## src/rtl/jtldtest_pkg.sv

```systemverilog
// Shared definitions for the SDRAM bank BIST: controller states, LFSR taps/seed
// and the Galois LFSR step function.
package jtldtest_pkg;

    typedef enum logic [2:0] {
        IDLE,
        WRITE,
        WAIT_W,
        READ,
        WAIT_R,
        DONE
    } state_e;

    localparam logic [15:0] LFSR_TAPS = 16'hB400;
    localparam logic [15:0] LFSR_SEED = 16'hACE1;

    // Galois form, shifting right: feedback taps applied when bit 0 falls out
    function automatic logic [15:0] lfsr_next(input logic [15:0] v);
        return {1'b0, v[15:1]} ^ (v[0] ? LFSR_TAPS : 16'h0000);
    endfunction

endpackage

```

## src/rtl/jtldtest_lfsr.sv

```systemverilog
// 16-bit pattern generator for the BIST; load has priority over advance.
module jtldtest_lfsr
    import jtldtest_pkg::*;
#(
    parameter logic [15:0] SEED = LFSR_SEED
) (
    input  logic        clk,
    input  logic        rst,
    input  logic        load_i,
    input  logic        adv_i,
    output logic [15:0] value_o
);

    logic [15:0] value_q;

    always_ff @(posedge clk or posedge rst) begin
        if (rst) begin
            value_q <= SEED;
        end else if (load_i) begin
            value_q <= SEED;
        end else if (adv_i) begin
            value_q <= lfsr_next(value_q);
        end
    end

    assign value_o = value_q;

endmodule

```

## src/rtl/jtldtest_bist.sv

```systemverilog
// SDRAM bank BIST: writes an LFSR pattern to every bank, reads it back and flags
// mismatching banks. Define JTLDTEST_ERRLOG_EN for error counters and first-fail capture.
module jtldtest_bist
    import jtldtest_pkg::*;
#(
    parameter int            BANKS = 4,
    parameter int            AW    = 22,
    parameter logic [AW-1:0] LAST  = 22'h3F_FFFF,
    parameter logic [15:0]   SEED  = LFSR_SEED
) (
    input  logic               clk,
    input  logic               rst,
    input  logic               start,
    input  logic               stop,
    output logic               busy,
    output logic               done,
    output logic [BANKS-1:0]   bad,
    output logic [8*BANKS-1:0] err_cnt,
    output logic [AW-1:0]      fail_addr,
    output logic [1:0]         fail_ba,
    output logic [AW-1:0]      ba_addr,
    output logic [BANKS-1:0]   ba_rd,
    output logic [BANKS-1:0]   ba_wr,
    output logic [15:0]        ba_din,
    output logic [1:0]         ba_din_m,
    input  logic [BANKS-1:0]   ba_ack,
    input  logic [BANKS-1:0]   ba_rdy,
    input  logic [15:0]        data_read,
    output logic               refresh_en
);

    state_e           state_q, state_d;
    logic [1:0]       bank_q, bank_d;
    logic [AW-1:0]    addr_q, addr_d;
    logic [BANKS-1:0] bad_q, bad_d;
    logic [BANKS-1:0] sel;
    logic             ack_cur, rdy_cur;
    logic             lfsr_load, lfsr_adv;
    logic             clear, mismatch, step, rd_phase;
    logic [15:0]      lfsr;

    jtldtest_lfsr #(.SEED(SEED)) u_lfsr (
        .clk     (clk),
        .rst     (rst),
        .load_i  (lfsr_load),
        .adv_i   (lfsr_adv),
        .value_o (lfsr)
    );

    // One-hot of the bank under test; handshakes from other banks are masked off
    assign sel     = BANKS'(1) << bank_q;
    assign ack_cur = |(ba_ack & sel);
    assign rdy_cur = |(ba_rdy & sel);

    always_ff @(posedge clk or posedge rst) begin
        if (rst) begin
            state_q <= IDLE;
            bank_q  <= '0;
            addr_q  <= '0;
            bad_q   <= '0;
        end else begin
            state_q <= state_d;
            bank_q  <= bank_d;
            addr_q  <= addr_d;
            bad_q   <= bad_d;
        end
    end

    always_comb begin
        state_d   = state_q;
        bank_d    = bank_q;
        addr_d    = addr_q;
        bad_d     = bad_q;
        lfsr_load = 1'b0;
        lfsr_adv  = 1'b0;
        clear     = 1'b0;
        mismatch  = 1'b0;
        step      = 1'b0;
        rd_phase  = 1'b0;
        unique case (state_q)
            IDLE, DONE: begin
                if (start) begin
                    state_d   = WRITE;
                    bank_d    = '0;
                    addr_d    = '0;
                    lfsr_load = 1'b1;
                    clear     = 1'b1;
                end
            end
            WRITE: begin
                if (stop)         state_d = IDLE;
                else if (ack_cur) state_d = WAIT_W;
            end
            WAIT_W: begin
                if (stop)         state_d = IDLE;
                else if (rdy_cur) step = 1'b1;
            end
            READ: begin
                if (stop)         state_d = IDLE;
                else if (ack_cur) state_d = WAIT_R;
            end
            WAIT_R: begin
                rd_phase = 1'b1;
                if (stop) begin
                    state_d = IDLE;
                end else if (rdy_cur) begin
                    step     = 1'b1;
                    mismatch = (data_read != lfsr);
                end
            end
            default: state_d = IDLE;
        endcase

        // Shared word advance for both phases; a seed reload overrides the step
        if (step) begin
            lfsr_adv = 1'b1;
            if (addr_q != LAST) begin
                addr_d  = addr_q + 1'b1;
                state_d = rd_phase ? READ : WRITE;
            end else begin
                addr_d = '0;
                if (bank_q == 2'(BANKS - 1)) begin
                    bank_d    = '0;
                    lfsr_load = 1'b1;
                    state_d   = rd_phase ? DONE : READ;
                end else begin
                    bank_d  = bank_q + 2'd1;
                    state_d = rd_phase ? READ : WRITE;
                end
            end
        end

        if (clear)         bad_d = '0;
        else if (mismatch) bad_d = bad_q | sel;
    end

    assign busy       = (state_q == WRITE) || (state_q == WAIT_W) ||
                        (state_q == READ)  || (state_q == WAIT_R);
    assign done       = (state_q == DONE);
    assign refresh_en = ~busy;
    assign bad        = bad_q;
    assign ba_addr    = addr_q;
    assign ba_wr      = (state_q == WRITE) ? sel : '0;
    assign ba_rd      = (state_q == READ)  ? sel : '0;
    assign ba_din     = (state_q == WRITE) ? lfsr : '0;
    assign ba_din_m   = (state_q == WRITE) ? 2'b00 : 2'b11;

`ifdef JTLDTEST_ERRLOG_EN
    logic [8*BANKS-1:0] err_cnt_q, err_cnt_d;
    logic [AW-1:0]      fail_addr_q;
    logic [1:0]         fail_ba_q;

    always_comb begin
        err_cnt_d = err_cnt_q;
        if (clear) begin
            err_cnt_d = '0;
        end else if (mismatch) begin
            for (int unsigned b = 0; b < BANKS; b++) begin
                if (sel[b] && err_cnt_q[8*b +: 8] != 8'hFF)
                    err_cnt_d[8*b +: 8] = err_cnt_q[8*b +: 8] + 8'd1;
            end
        end
    end

    // bad_q is all-zero until the first mismatch of a run
    always_ff @(posedge clk or posedge rst) begin
        if (rst) begin
            err_cnt_q   <= '0;
            fail_addr_q <= '0;
            fail_ba_q   <= '0;
        end else begin
            err_cnt_q <= err_cnt_d;
            if (clear) begin
                fail_addr_q <= '0;
                fail_ba_q   <= '0;
            end else if (mismatch && bad_q == '0) begin
                fail_addr_q <= addr_q;
                fail_ba_q   <= bank_q;
            end
        end
    end

    assign err_cnt   = err_cnt_q;
    assign fail_addr = fail_addr_q;
    assign fail_ba   = fail_ba_q;
`else
    assign err_cnt   = '0;
    assign fail_addr = '0;
    assign fail_ba   = '0;
`endif

endmodule
```

## config.mk

```make
export PLATFORM = asap7
export DESIGN_NAME = jtldtest_bist
export DESIGN_NICKNAME = d
export VERILOG_FILES = /design/src/rtl/jtldtest_pkg.sv /design/src/rtl/jtldtest_lfsr.sv /design/src/rtl/jtldtest_bist.sv
export SDC_FILE = /design/constraint.sdc
export NUM_CORES = 1
export LEC_CHECK = 0
export BUFFER_PORTS_ARGS = -buffer_cell BUFx2_ASAP7_75t_R
export CAP_MARGIN = 20
export CORE_UTILIZATION = 45
export CORNER = BC
export CTS_CLUSTER_SIZE = 16
export DETAILED_ROUTE_END_ITERATION = 8
export GPL_ROUTABILITY_DRIVEN = 0
export PLACE_DENSITY = 0.72
export REMOVE_ABC_BUFFERS = 1
export SLEW_MARGIN = 10
export SYNTH_ARGS = -nofsm -noshare
export SYNTH_HDL_FRONTEND = slang
export SYNTH_SLANG_ARGS = --single-unit
```

## constraint.sdc

```tcl
# times in ps, capacitances in fF
create_clock -name clk -period 240 [get_ports clk]
set_input_delay 12 -clock clk [delete_from_list [all_inputs] [get_ports clk]]
set_output_delay 12 -clock clk [all_outputs]
set_load 1 [all_outputs]
```

; Yosys cells after proc, flatten, opt, wreduce, memory -nomap -nowiden
; Index checks and enable logic that the tools add are counted.
[totals]
n_memories = 0
register_bits = 47
input_bits = 28
elab_cells = 82
rom_bits = 0
latchBits = 0
output_inout_bits = 111
ram_bits = 0
[op_classes]
n_mul = 0
order_cmp = 0
n_reduce_logical = 14
n_div = 0
n_eq_ne = 12
mux = 43
shifts = 1
bitwise = 5
n_addsub = 2
[ops]
columns = cell, n
row1 = $mux W22, 4
row2 = $mux W16, 4
row3 = $mux W3, 10
row4 = $add A22 B1 Y22 const B, 1
row5 = $ne A22 B22 Y1 const B, 1
row6 = $mux W4, 4
row7 = $ne A16 B16 Y1, 1
row8 = $xor A15 B16 Y16, 1
row9 = $mux W2, 7
row10 = $mux W1, 13
row11 = $pmux W3 S4, 1
row12 = $and A4 B4 Y4, 2
row13 = $ne A4 B4 Y1 const B, 2
row14 = $reduce_bool A2 Y1, 4
row15 = $reduce_or A4 Y1, 2
row16 = $eq A3 B2 Y1 const B, 2
row17 = $eq A3 B3 Y1 const B, 2
row18 = $or A4 B4 Y4, 1
row19 = $reduce_and A4 Y1, 1
row20 = $reduce_or A2 Y1, 2
row21 = $shl A1 B2 Y4 const A, 1
row22 = $eq A3 B1 Y1 const B, 1
row23 = $logic_not A3 Y1, 1
row24 = $logic_or A1 B1 Y1, 3
row25 = other kinds (6), 6

; Longest topological paths before layout
; Gate-level depths: netlist of run 1.
[logic_depth]
ltp_word = 9
mapped_depth = 9

; Hierarchy
; A second synthesis of run 1 with hierarchy kept.
[unflattened]
cells_unflattened = 417
area_unflattened_um2 = 50.316
[modules_own_cells]
columns = mod, area_each_um2, instances, cells_each
row1 = jtldtest_bist, 38.783, 1, 336
row2 = jtldtest_lfsr, 11.533, 1, 81

; Worst setup path after synthesis of run 1
; OpenSTA, ideal clock, no wires.
[synth_timing]
kind = register -> register
start = register addr_q[2] (netlist: ba_addr[2])
end = register addr_q[21] (netlist: ba_addr[21])
path_stages_with_launch = 7
path_slack_ps = -4.6
setup_ps = 15.4
required_time_ps = 224.6
t_arrival_ps = 229.3
path_cell_list = DFFASRHQNx1 OR5x1 BUFx3 OR5x2 OR4x2 OR4x1 OAI21x1
[synth_via]
elab_chain_len = 3
word_cells_on_any_way = 4
cone_classes = add/sub (1) / eq/ne (1) / mux (2)
[synth_rtl]
columns = item, line_no
row1 = start: declaration, jtldtest_bist.sv:34  ; logic [AW-1:0] addr_q, addr_d;
row2 = start signal: assignment, jtldtest_bist.sv:64  ; addr_q <= addr_d;
row3 = $add A22 B1 Y22 / $ne A22 B22 Y1 (equally long branches), "jtldtest_bist.sv:118, jtldtest_bist.sv:117"
row4 = $mux W22 *, jtldtest_bist.sv:117  ; if (addr_q != LAST) begin
row5 = $mux W22 *, jtldtest_bist.sv:115  ; if (step) begin
; Every way passes the cells marked *; elsewhere a longest branch is shown, timed or not.
; A chain may end at the register's enable or synchronous reset.

; Worst setup path in the final report of run 1
[layout_timing]
start = register addr_q[4] (netlist: ba_addr[4])
end = register addr_q[21] (netlist: ba_addr[21])
; Same word-level chain as after synthesis.

==> key figures, run 1 <==
Status
  • Outcome: complete, no violations

STA
  • Worst Max-Slew Pin Slew: 123 ps
  • Final hold viol count: 0
  • Max_slew headroom: a little over 60%
  • Highest clock rate: 4.32 GHz
  • Endpoints failing setup: 0
  • RSZ-0062 raised after global routing: false
  • Final min period: about 230 ps
  • Max Slew Vio Count: 0
  • Final setup margin: around 8.3 ps
  • Period utilization: between 90% and 100%
  • Worst Clk Skew: 5.13 ps

Global route
  • Vias in the first global route: roughly 3700
  • GR Overflow Total: 0
  • Largest net degree at the start of global routing: 30
  • GRT Overall Usage: 8.07%
  • First-pass GRT wire length: approximately 1700 µm

Route
  • Via count: approximately 4000
  • Final wirelength: between 1000 and 1500 µm
  • Detailed Route Iter0 Violations: 104
  • Vias/cell: between 6 and 7
  • Avg WL per Cell: around 1.7 µm
  • M3 WL: between 400 and 500 µm
  • Wire length on M2: a little over 400 µm
  • Post-DRT Antenna Nets: 0
  • Wire length on M4: approximately 140 µm
  • Drt first pass iters: 3
  • Remaining DRCs: 0

Placement
  • DP Worst Slack: between 15 and 20 ps
  • Port buffer count: about 80
  • DP Wirelength: 872 µm
  • Inst Count DP: 620

Synthesis
  • Async SR Flop Fraction: between 90% and 100%
  • Cells after Synth: just over 400
  • Syn_area_per_cell: ~0.12 µm²
  • Yosys top cell area share: between 30% and 40%
  • Count leader, synth: BUFx2
  • Main synth FF type: DFFASRHQNx1
  • Top cells by count, synth: BUFx2 (77), INVx1 (52), DFFASRHQNx1 (47)
  • Synth top area cells: DFFASRHQNx1 (35%), BUFx2 (11%), NOR2x1 (5.3%)
  • Synth Warn #: 1
  • Synth Cell Area: between 50 and 60 µm²
  • Synth cell types: 37
  • Register bit total from synthesis: between 40 and 50
  • Dominant cell type by area after synthesis: DFFASRHQNx1
  • Register area share after synthesis: about a third

Clocking
  • Number of CTS-inserted buffers: 5
  • Clk sink count: 47
  • Skew-Pair Late Insertion Delay: around 43 ps
  • CTS tree: built
  • Reg clk slew, reported paths: 35 ps
  • H-tree depth: 2
  • Worst-case clock buffer depth: 2
  • CTS root buffer: BUFx2

Critical path
  • Slowest-stage cell, CP: DFFASRHQNx1
  • Kind of critical path: register to register
  • Crit path max fanout: 6
  • Startpoint Class: register
  • Crit path max-delay family: simple AND/OR/NAND/NOR gates
  • CP Buf/Inv Count: 0
  • Crit path required time: between 200 and 300 ps
  • Crit-path cells: OR5x1, OR5x2, OR4x2, OR4x1, OAI21x1
  • Worst Path Arrival: approximately 260 ps
  • Worst path max stage delay: roughly 50 ps
  • CP Capture Type: register

Cells and area
  • Antenna cell count: 0
  • Multi-input gate area: 24.8 µm²
  • Syn-to-layout area delta: 19.6%
  • Final Instance Count excl. Fillers: 629
  • Filler cells: approximately 630
  • Layout cell share with drive strength beyond 1: approximately a third
  • Seq. cell area: around 18 µm²
  • Layout net count: around 580
  • Fin util: about 55%

Floorplan
  • Top-Level Pins: roughly 140
  • Row cnt: 39
  • Core area: 111 µm²
  • Die H: ~13 µm
  • Die width: 12.7 µm
  • Die area: around 160 µm²
  • Starting Density: a little under half

Power
  • Static leakage: about 32 nW
  • Power density cells: between 20000 and 25000 nW/µm²
  • Peak supply drop: 0.00830 V

Hold path
  • Worst min path class: input port to async pin

Run
  • Max-Cap Viols: 0
==> power breakdown <==
part / internal [mW] / switching (mW) / total, mW
sequential: 0.304 / 0.0761 / 0.381
combinational: 0.363 / 0.384 / 0.747
clock: 0.0628 / 0.103 / 0.166
total: 0.730 / 0.562 / 1.29
==> flip-flops by register name (all words and copies together), names as in the netlist <==
register        flops
state_q             3
ba_addr            22
bad                 4
bank_q              2
u_lfsr.value_o     16
==> metrics by stage <==
stage          power, mW  area, µm²  hold WS [ps]  setup TNS [ps]
6_report            1.29       61.0         0.609               0
5_1_grt             1.34       61.0        0.0659               0
4_1_cts             1.29       61.0          2.68               0
3_5_place_dp        1.13       60.2          39.9               0
3_3_place_gp        1.13       60.2          39.5               0
2_1_floorplan      0.921       49.4          32.1           -2669
==> cell type report <==
class	instances	area share, %
inverters	53	3.85
clock buffers	6	0.979
repair buffers	110	14.0
tie cells	103	7.38
clock inverters	2	0.287
flip-flops and latches	47	29.2
multi-input cells	230	40.6
well taps	78	3.73
==> cells by family after synthesis <==
kind of cell	Yosys count	share of synthesized area, %
AO/OA/AOI/OAI	76	17.0
AND/OR/NAND/NOR	134	25.3
buffers and inverters	135	16.4
XOR/XNOR	20	6.28
flip-flops	47	34.9
other	2	0.171
==> layout by cell type (no fill, tap or decap), types with 3 or more instances in the layout <==
cell type / instances
OR4x1: 21
BUFx2: 88
OAI21x1: 9
NOR2x1: 31
INVx1: 51
OA21x2: 7
OA211x2: 5
NAND3x1: 3
NAND2x1: 9
BUFx3: 24
XOR2x2: 15
AO32x1: 8
DFFASRHQNx1: 47
NOR3x1: 3
AOI21x1: 16
OR2x2: 6
AND3x1: 18
OR5x1: 5
TIEHIx1: 47
OR3x1: 15
AND2x2: 8
TIELOx1: 56
AND4x1: 11
AOI22x1: 3
AO21x1: 20
XNOR2x2: 5
==> routing by layer <==
| metal | vias up | share of wire (%) | GRT usage (%) |
|---|---|---|---|
| M7 | - | 0 | 0 |
| M6 | 0 | 0 | 0 |
| M5 | 0 | 3.6 | 2.00 |
| M4 | 57 | 13 | 3.07 |
| M3 | 334 | 45 | 15.2 |
| M2 | 2110 | 38 | 19.5 |
| M1 | 1510 | - | - |
==> worst reg2reg max path: cells and delay by family (launching register included) <==
kind | cells | stage delay [ps]
AO/OA/AOI/OAI | 1 | 7
flip-flops | 1 | 50
AND/OR/NAND/NOR | 4 | 161
==> timing repair <==
action,CTS,global route
hold buffers,1,0
setup buffers,0,0
hold endpoints to repair,6,0
resized for setup,0,2
setup endpoints to repair,0,20
==> final timing paths <==
check / to / slack [ps] / depth (start not counted) / startpoint
max: ba_addr[21]$_DFFE_PP0P_ / 8 / 5 / ba_addr[4]$_DFFE_PP0P_
min: u_lfsr.value_o[14]$_DFFE_PP0P_ / 0.6 / 3 / rst
max reg2reg: ba_addr[21]$_DFFE_PP0P_ / 8 / 5 / ba_addr[4]$_DFFE_PP0P_
min reg2reg: bad[0]$_DFFE_PP0P_ / 40 / 1 / bad[0]$_DFFE_PP0P_
max in group asynchronous: ba_addr[10]$_DFFE_PP0P_ / 165 / 4 / rst
min in group clk: state_q[1]$_DFFE_PP0P_ / 5 / 4 / ba_ack[2]
Power figures use the tool's default switching activity.
==> inputs of run 2 (changes only) <==
CORE_UTILIZATION = 48   (was 45)
CTS_BUF_LIST = BUFx8_ASAP7_75t_R   (was not set)
PLACE_DENSITY = 0.8   (was 0.72)
==> run 2 against run 1 <==
Clock skew down 2.2 ps; setup slack better by 2.9 ps; die area down 5.3%; power up 5.3%; cell area up 0.64%; flip-flop and latch count unchanged; wire length up 0.64%; critical endpoint is now ba_din[0]; largest power group unchanged; highest routed layer unchanged.
==> key figures, run 2 (synthesis gave the netlist of run 1 again) <==
Power
  • Power density cells: 22200 nW/µm² (+4.6%)
  • Static leakage: 32.7 nW (+1.8%)
  • Peak supply drop: 0.00991 V (+19%)

Route
  • Remaining DRCs: 0 (unchanged)
  • Avg WL per Cell: 1.75 µm (+1.1%)
  • M3 WL: 520 µm (+5.7%)
  • Final wirelength: 1090 µm (+0.64%)
  • Via count: 3941 (-1.7%)
  • Vias/cell: 6.30 (-1.3%)
  • Drt first pass iters: 5 (+2)
  • Detailed Route Iter0 Violations: 53 (-49%)
  • Wire length on M2: 376 µm (-9.0%)
  • Post-DRT Antenna Nets: 0 (unchanged)
  • Wire length on M4: 146 µm (+3.5%)

STA
  • Final setup margin: 11.2 ps (+2.90 ps)
  • RSZ-0062 raised after global routing: false
  • Highest clock rate: 4.37 GHz (+1.3%)
  • Max_slew headroom: 77.0% (+15 points)
  • Final hold viol count: 0 (unchanged)
  • Endpoints failing setup: 0 (unchanged)
  • Max Slew Vio Count: 0 (unchanged)
  • Worst Max-Slew Pin Slew: 73.6 ps (-49.2 ps)
  • Worst Clk Skew: 2.97 ps (-2.16 ps)
  • Period utilization: 95.3% (-1.2 points)
  • Final min period: 229 ps (-2.90 ps)

Clocking
  • Number of CTS-inserted buffers: 5 (unchanged)
  • Worst-case clock buffer depth: 2 (unchanged)
  • Reg clk slew, reported paths: 14 ps (-21 ps)
  • H-tree depth: 2 (unchanged)
  • Skew-Pair Late Insertion Delay: 38 ps (-5 ps)
  • CTS root buffer: BUFx8
  • Clk sink count: 47 (unchanged)
  • Post_cts resized: 0 (unchanged)
  • CTS tree: built

Cells and area
  • Antenna cell count: 0 (unchanged)
  • Most frequent cells in the layout: BUFx2 (83), TIELOx1 (56), INVx1 (52)
  • Layout cell share with drive strength beyond 1: 31.3% (-0.057 points)
  • Syn-to-layout area delta: 20.3%
  • Final Instance Count excl. Fillers: 626 (-0.48%)
  • Max FFs per register: 22 (unchanged)
  • Layout net count: 579 (+0.17%)
  • Fin util: 59.9% (+5.2 points)
  • Commonest non-fill, non-tap cell in the layout: BUFx2

Floorplan
  • Starting Density: 49.8% (+4.0 points)
  • Die area: 152 µm² (-5.3%)
  • Row cnt: 37 (-5.1%)
  • Top-Level Pins: 139 (unchanged)
  • Die H: 12.3 µm (-2.7%)
  • Die width: 12.3 µm (-2.7%)
  • Core area: 102 µm² (-8.0%)

Critical path
  • CP Capture Type: output pin
  • Worst Path Arrival: 217 ps (-43 ps)
  • Kind of critical path: register to output pin
  • Crit path max fanout: 22 (+16)
  • Crit path required time: 228 ps (-40 ps)
  • Startpoint Class: register

Global route
  • First-pass GRT wire length: 1730 µm (-0.46%)
  • Largest net degree at the start of global routing: 48 (+60%)
  • Vias in the first global route: 3791 (+2.0%)
  • GRT Overall Usage: 8.58% (+0.51 points)
  • GR Overflow Total: 0 (unchanged)

Status
  • Outcome: complete, no violations

Hold path
  • Worst min path class: input port to async pin

Placement
  • DP Worst Slack: 14.3 ps (-1.71 ps)
  • Port buffer count: 82 (unchanged)
  • Inst Count DP: 617 (-0.48%)
  • DP Wirelength: 876 µm (+0.49%)

Run
  • Max-Cap Viols: 0 (unchanged)
run 2: worst paths after layout:
| kind | startpoint | to | slack, ps | depth (start not counted) |
|---|---|---|---|---|
| worst max-delay path | state_q[2]$_DFFE_PP0P_ | ba_din[0] | 11 | 6 |
| worst min-delay path | rst | ba_addr[3]$_DFFE_PP0P_ | 6 | 4 |
| worst max register to register | ba_addr[4]$_DFFE_PP0P_ | ba_addr[18]$_DFFE_PP0P_ | 11 | 5 |
| worst min register to register | bad[1]$_DFFE_PP0P_ | bad[1]$_DFFE_PP0P_ | 40 | 1 |
| max in group asynchronous | rst | u_lfsr.value_o[7]$_DFFE_PP1P_ | 198 | 4 |
| min in group clk | stop | state_q[0]$_DFFE_PP0P_ | 12 | 4 |
run 2: timing repair:
| action | 4_1_cts | 5_1_grt |
|---|---|---|
| setup buffers | 0 | 0 |
| hold buffers | 1 | 0 |
| endpoints found under the hold margin | 17 | 0 |
run 2: worst max-delay path: stages (launching register included):
cell and delay (ps):
DFFASRHQNx1 45, BUFx3 20, INVx1 22, OR3x1 26, BUFx3 30, NOR2x1 12
BUFx2 16
run 2: cell type report:
type                    count  area (µm²)
inverters                  53        2.33
well taps                  74        2.16
flip-flops and latches     47        17.8
multi-input cells         230        24.8
clock buffers               6        1.05
tie cells                 103        4.51
repair buffers            111        8.62
clock inverters             2       0.190
fillers                   587        41.1
run 2: layer usage:
metal | vias to the layer above | track usage (%) | share of wire (%)
M3 | 301 | 17.3 | 48
M1 | 1512 | - | -
M7 | - | 0 | 0
M4 | 67 | 3.41 | 13
M2 | 2061 | 18.7 | 34
M6 | 0 | 0 | 0
M5 | 0 | 2.71 | 4.5
run 2: where the power goes:
group	internal, mW	leakage, nW	switching [mW]	total (mW)
registers	0.306	5.00	0.0759	0.382
clock network	0.119	1.06	0.108	0.227
logic	0.366	26.6	0.386	0.752
total	0.791	32.7	0.570	1.36
run 2: metrics by stage:
step           total power [mW]  TNS, ps  instance area (µm²)  hold slack [ps]
2_1_floorplan             0.921    -2669                 49.4             32.1
3_3_place_gp               1.13        0                 60.1             36.0
3_5_place_dp               1.14        0                 60.1             36.8
4_1_cts                    1.36        0                 61.4             8.56
5_1_grt                    1.41        0                 61.4             3.43
6_report                   1.36        0                 61.4             5.99
==> inputs of run 3 (changes only) <==
CELL_PAD_IN_SITES_DETAIL_PLACEMENT = 1   (was not set)
CELL_PAD_IN_SITES_GLOBAL_PLACEMENT = 1   (was not set)
CORE_UTILIZATION = 36   (was 48)
PLACE_DENSITY = not set   (was 0.8)
PLACE_DENSITY_LB_ADDON = 0.1   (was not set)
==> run 3 against run 2 <==
Clock skew decreased by 0.36 ps; sequential power about the same; highest routed layer unchanged; clock power about the same; clock-buffer cell count increased by 1; first-iteration DRC count increased by 68%; core utilization decreased by 15 points; largest power group unchanged; sequential share of layout area decreased by 0.21 points; die area increased by 28%; worst hold slack improved by 1.2 ps; via count increased by 0.28%; critical endpoint is now ba_addr[21]$_DFFE_PP0P_; non-clock buffer count unchanged; cell area increased by 0.74%.
==> key figures, run 3 (synthesis gave the netlist of run 1 again) <==
Status
  • Outcome: complete, no violations

Critical path
  • Crit-path cells: OR5x1, OR5x2, OR4x2, OR4x1, OAI21x1
  • Worst R2R Path Depth: 5 (unchanged)
  • Worst Path Arrival: 255 ps (+38 ps)
  • Worst reg2reg endpoint: ba_addr[21]$_DFFE_PP0P_
  • Crit path required time: 262 ps (+34 ps)
  • Slowest-stage cell, CP: OR5x1
  • RR Startpoint: ba_addr[4]$_DFFE_PP0P_
  • Kind of critical path: register to register
  • Crit path from: ba_addr[4]$_DFFE_PP0P_
  • Reg-to-reg setup timing slack: 8 ps (-4 ps)
  • Crit path max-delay family: simple AND/OR/NAND/NOR gates
  • CP Capture Type: register
  • Worst path max stage delay: 49 ps (+4 ps)
  • Crit path max fanout: 6 (-73%)
  • Startpoint Class: register
  • CP Buf/Inv Count: 0 (-4)

STA
  • Worst Clk Skew: 2.61 ps (-0.356 ps)
  • Highest clock rate: 4.31 GHz (-1.5%)
  • Max_slew headroom: 68.5% (-8.5 points)
  • Final setup TNS: 0 ps (unchanged)
  • Max Slew Vio Count: 0 (unchanged)
  • Worst Max-Slew Pin Slew: 101 ps (+27.0 ps)
  • RSZ-0062 raised after global routing: false
  • Final setup margin: 7.72 ps (-3.50 ps)
  • Period utilization: 96.8% (+1.5 points)
  • Final min period: 232 ps (+3.50 ps)
  • Final hold viol count: 0 (unchanged)
  • Endpoints failing setup: 0 (unchanged)
  • Hold Slack: 7.20 ps (+1.21 ps)

Run
  • Max-Cap Viols: 0 (unchanged)

Route
  • M3 WL: 568 µm (+9.2%)
  • Remaining DRCs: 0 (unchanged)
  • Vias/cell: 6.19 (-1.6%)
  • Final wirelength: 1190 µm (+9.2%)
  • Drt first pass iters: 3 (-2)
  • Wire length on M4: 102 µm (-30%)
  • Detailed Route Iter0 Violations: 89 (+68%)
  • Post-DRT Antenna Nets: 0 (unchanged)
  • Avg WL per Cell: 1.87 µm (+7.2%)
  • Via count: 3952 (+0.28%)
  • Wire length on M2: 470 µm (+25%)

Global route
  • Largest net degree at the start of global routing: 30 (-38%)
  • GR Overflow Total: 0 (unchanged)
  • GRT Overall Usage: 7.43% (-1.1 points)
  • Vias in the first global route: 3939 (+3.9%)
  • First-pass GRT wire length: 1880 µm (+8.8%)

Placement
  • DP Wirelength: 944 µm (+7.7%)
  • DP Area: 60.5 µm² (+0.68%)
  • Port buffer count: 82 (unchanged)
  • DP Worst Slack: 11.0 ps (-3.33 ps)

Power
  • Power density cells: 22100 nW/µm² (-0.34%)
  • Clock Power Share: 16.7% (about the same)
  • P_int: 805 µW (+1.8%)
  • Share of power burned in registers: 28.1% (about the same)
  • Static leakage: 32.8 nW (+0.29%)
  • Peak supply drop: 0.00559 V (-44%)
  • Switching part of the total: 41.1% (-0.79 points)
  • Comb pwr share: 55.3% (about the same)
  • P_sw: 561 µW (-1.5%)

Hold path
  • Worst min path class: input port to async pin

Cells and area
  • Antenna cell count: 0 (unchanged)
  • Most frequent cells in the layout: BUFx2 (83), TIELOx1 (56), INVx1 (52)
  • Final instance area: 61.9 µm² (+0.74%)
  • Layout cell share with drive strength beyond 1: 31.3% (unchanged)
  • Layout net count: 579 (unchanged)
  • Max FFs per register: 22 (unchanged)
  • Syn-to-layout area delta: 21.2%
  • Commonest non-fill, non-tap cell in the layout: BUFx2

Clocking
  • CTS root buffer: BUFx8
  • Number of CTS-inserted buffers: 5 (unchanged)
  • Worst-case clock buffer depth: 2 (unchanged)
  • CTS tree: built
  • Reg clk slew, reported paths: 13 ps (about the same)
  • Clk sink count: 47 (unchanged)
  • Skew-Pair Late Insertion Delay: 38 ps (about the same)
  • H-tree depth: 2 (unchanged)

Floorplan
  • Die area: 193 µm² (+28%)
  • Core area: 138 µm² (+35%)
  • Top-Level Pins: 139 (unchanged)
  • Row cnt: 43 (+16%)
  • Starting Density: 37.0% (-13 points)
  • Die H: 13.9 µm (+13%)
  • Die width: 13.9 µm (+13%)
## run 3: cell count changes in the layout (fill, tap and decap cells not counted), sizes merged
cell,previous run,this run
BUF,117,118
INV,55,54
## run 3: worst register-to-register path: cells and delay by family, from the launching register on
family,cells,stage delay (ps)
flops,1,45
compound gates,1,7
simple gates,4,166
## run 3: layout make-up
type,instances,area [µm²]
clock inverter,1,0.0437
inverter,53,2.35
tap,86,2.51
multi-input combinational,230,24.8
clock buffer,7,1.22
tie,103,4.51
sequential,47,17.8
fill,995,76.0
timing repair buffer,111,8.68
## run 3: how the worst max path moves through the flow
stage / cells past startpoint / end
2_1_floorplan: 5 / u_lfsr.value_o[12]$_DFFE_PP0P_
3_3_place_gp: 5 / ba_addr[21]$_DFFE_PP0P_
3_5_place_dp: 5 / ba_addr[21]$_DFFE_PP0P_
4_1_cts: 5 / ba_addr[21]$_DFFE_PP0P_
5_1_grt: 5 / ba_addr[21]$_DFFE_PP0P_
6_report: 5 / ba_addr[21]$_DFFE_PP0P_
## run 3: timing repair
item | CTS | global route
endpoints found under the setup margin | 0 | 6
hold buffers | 1 | 0
resized for setup | 0 | 1
hold endpoints to repair | 10 | 0
setup buffers | 0 | 0
## run 3: per-layer routing
layer / track usage, % / up-vias / share of wire, %
M1: - / 1512 / -
M2: 16.4 / 2160 / 39
M3: 14.9 / 209 / 48
M4: 2.69 / 71 / 8.5
M5: 2.29 / 0 / 4.4
M6: 0 / 0 / 0
M7: 0 / - / 0
## run 3: per-stage QoR
| step | total power, mW | instances | util [%] |
|---|---|---|---|
| after floorplan | 0.921 | 433 | - |
| after global placement | 1.14 | 629 | 43.9 |
| after detailed placement | 1.15 | 629 | 43.9 |
| after CTS | 1.38 | 638 | 44.9 |
| after global routing | 1.43 | 638 | 44.9 |
| final | 1.37 | 638 | 44.9 |
## run 3: power groups by stage
stage	registers (mW)	logic [mW]	clock network, mW
2_1_floorplan	0.412	0.509	0
3_3_place_gp	0.390	0.751	0
3_5_place_dp	0.390	0.757	0
4_1_cts	0.384	0.760	0.232
5_1_grt	0.390	0.795	0.241
6_report	0.384	0.755	0.228
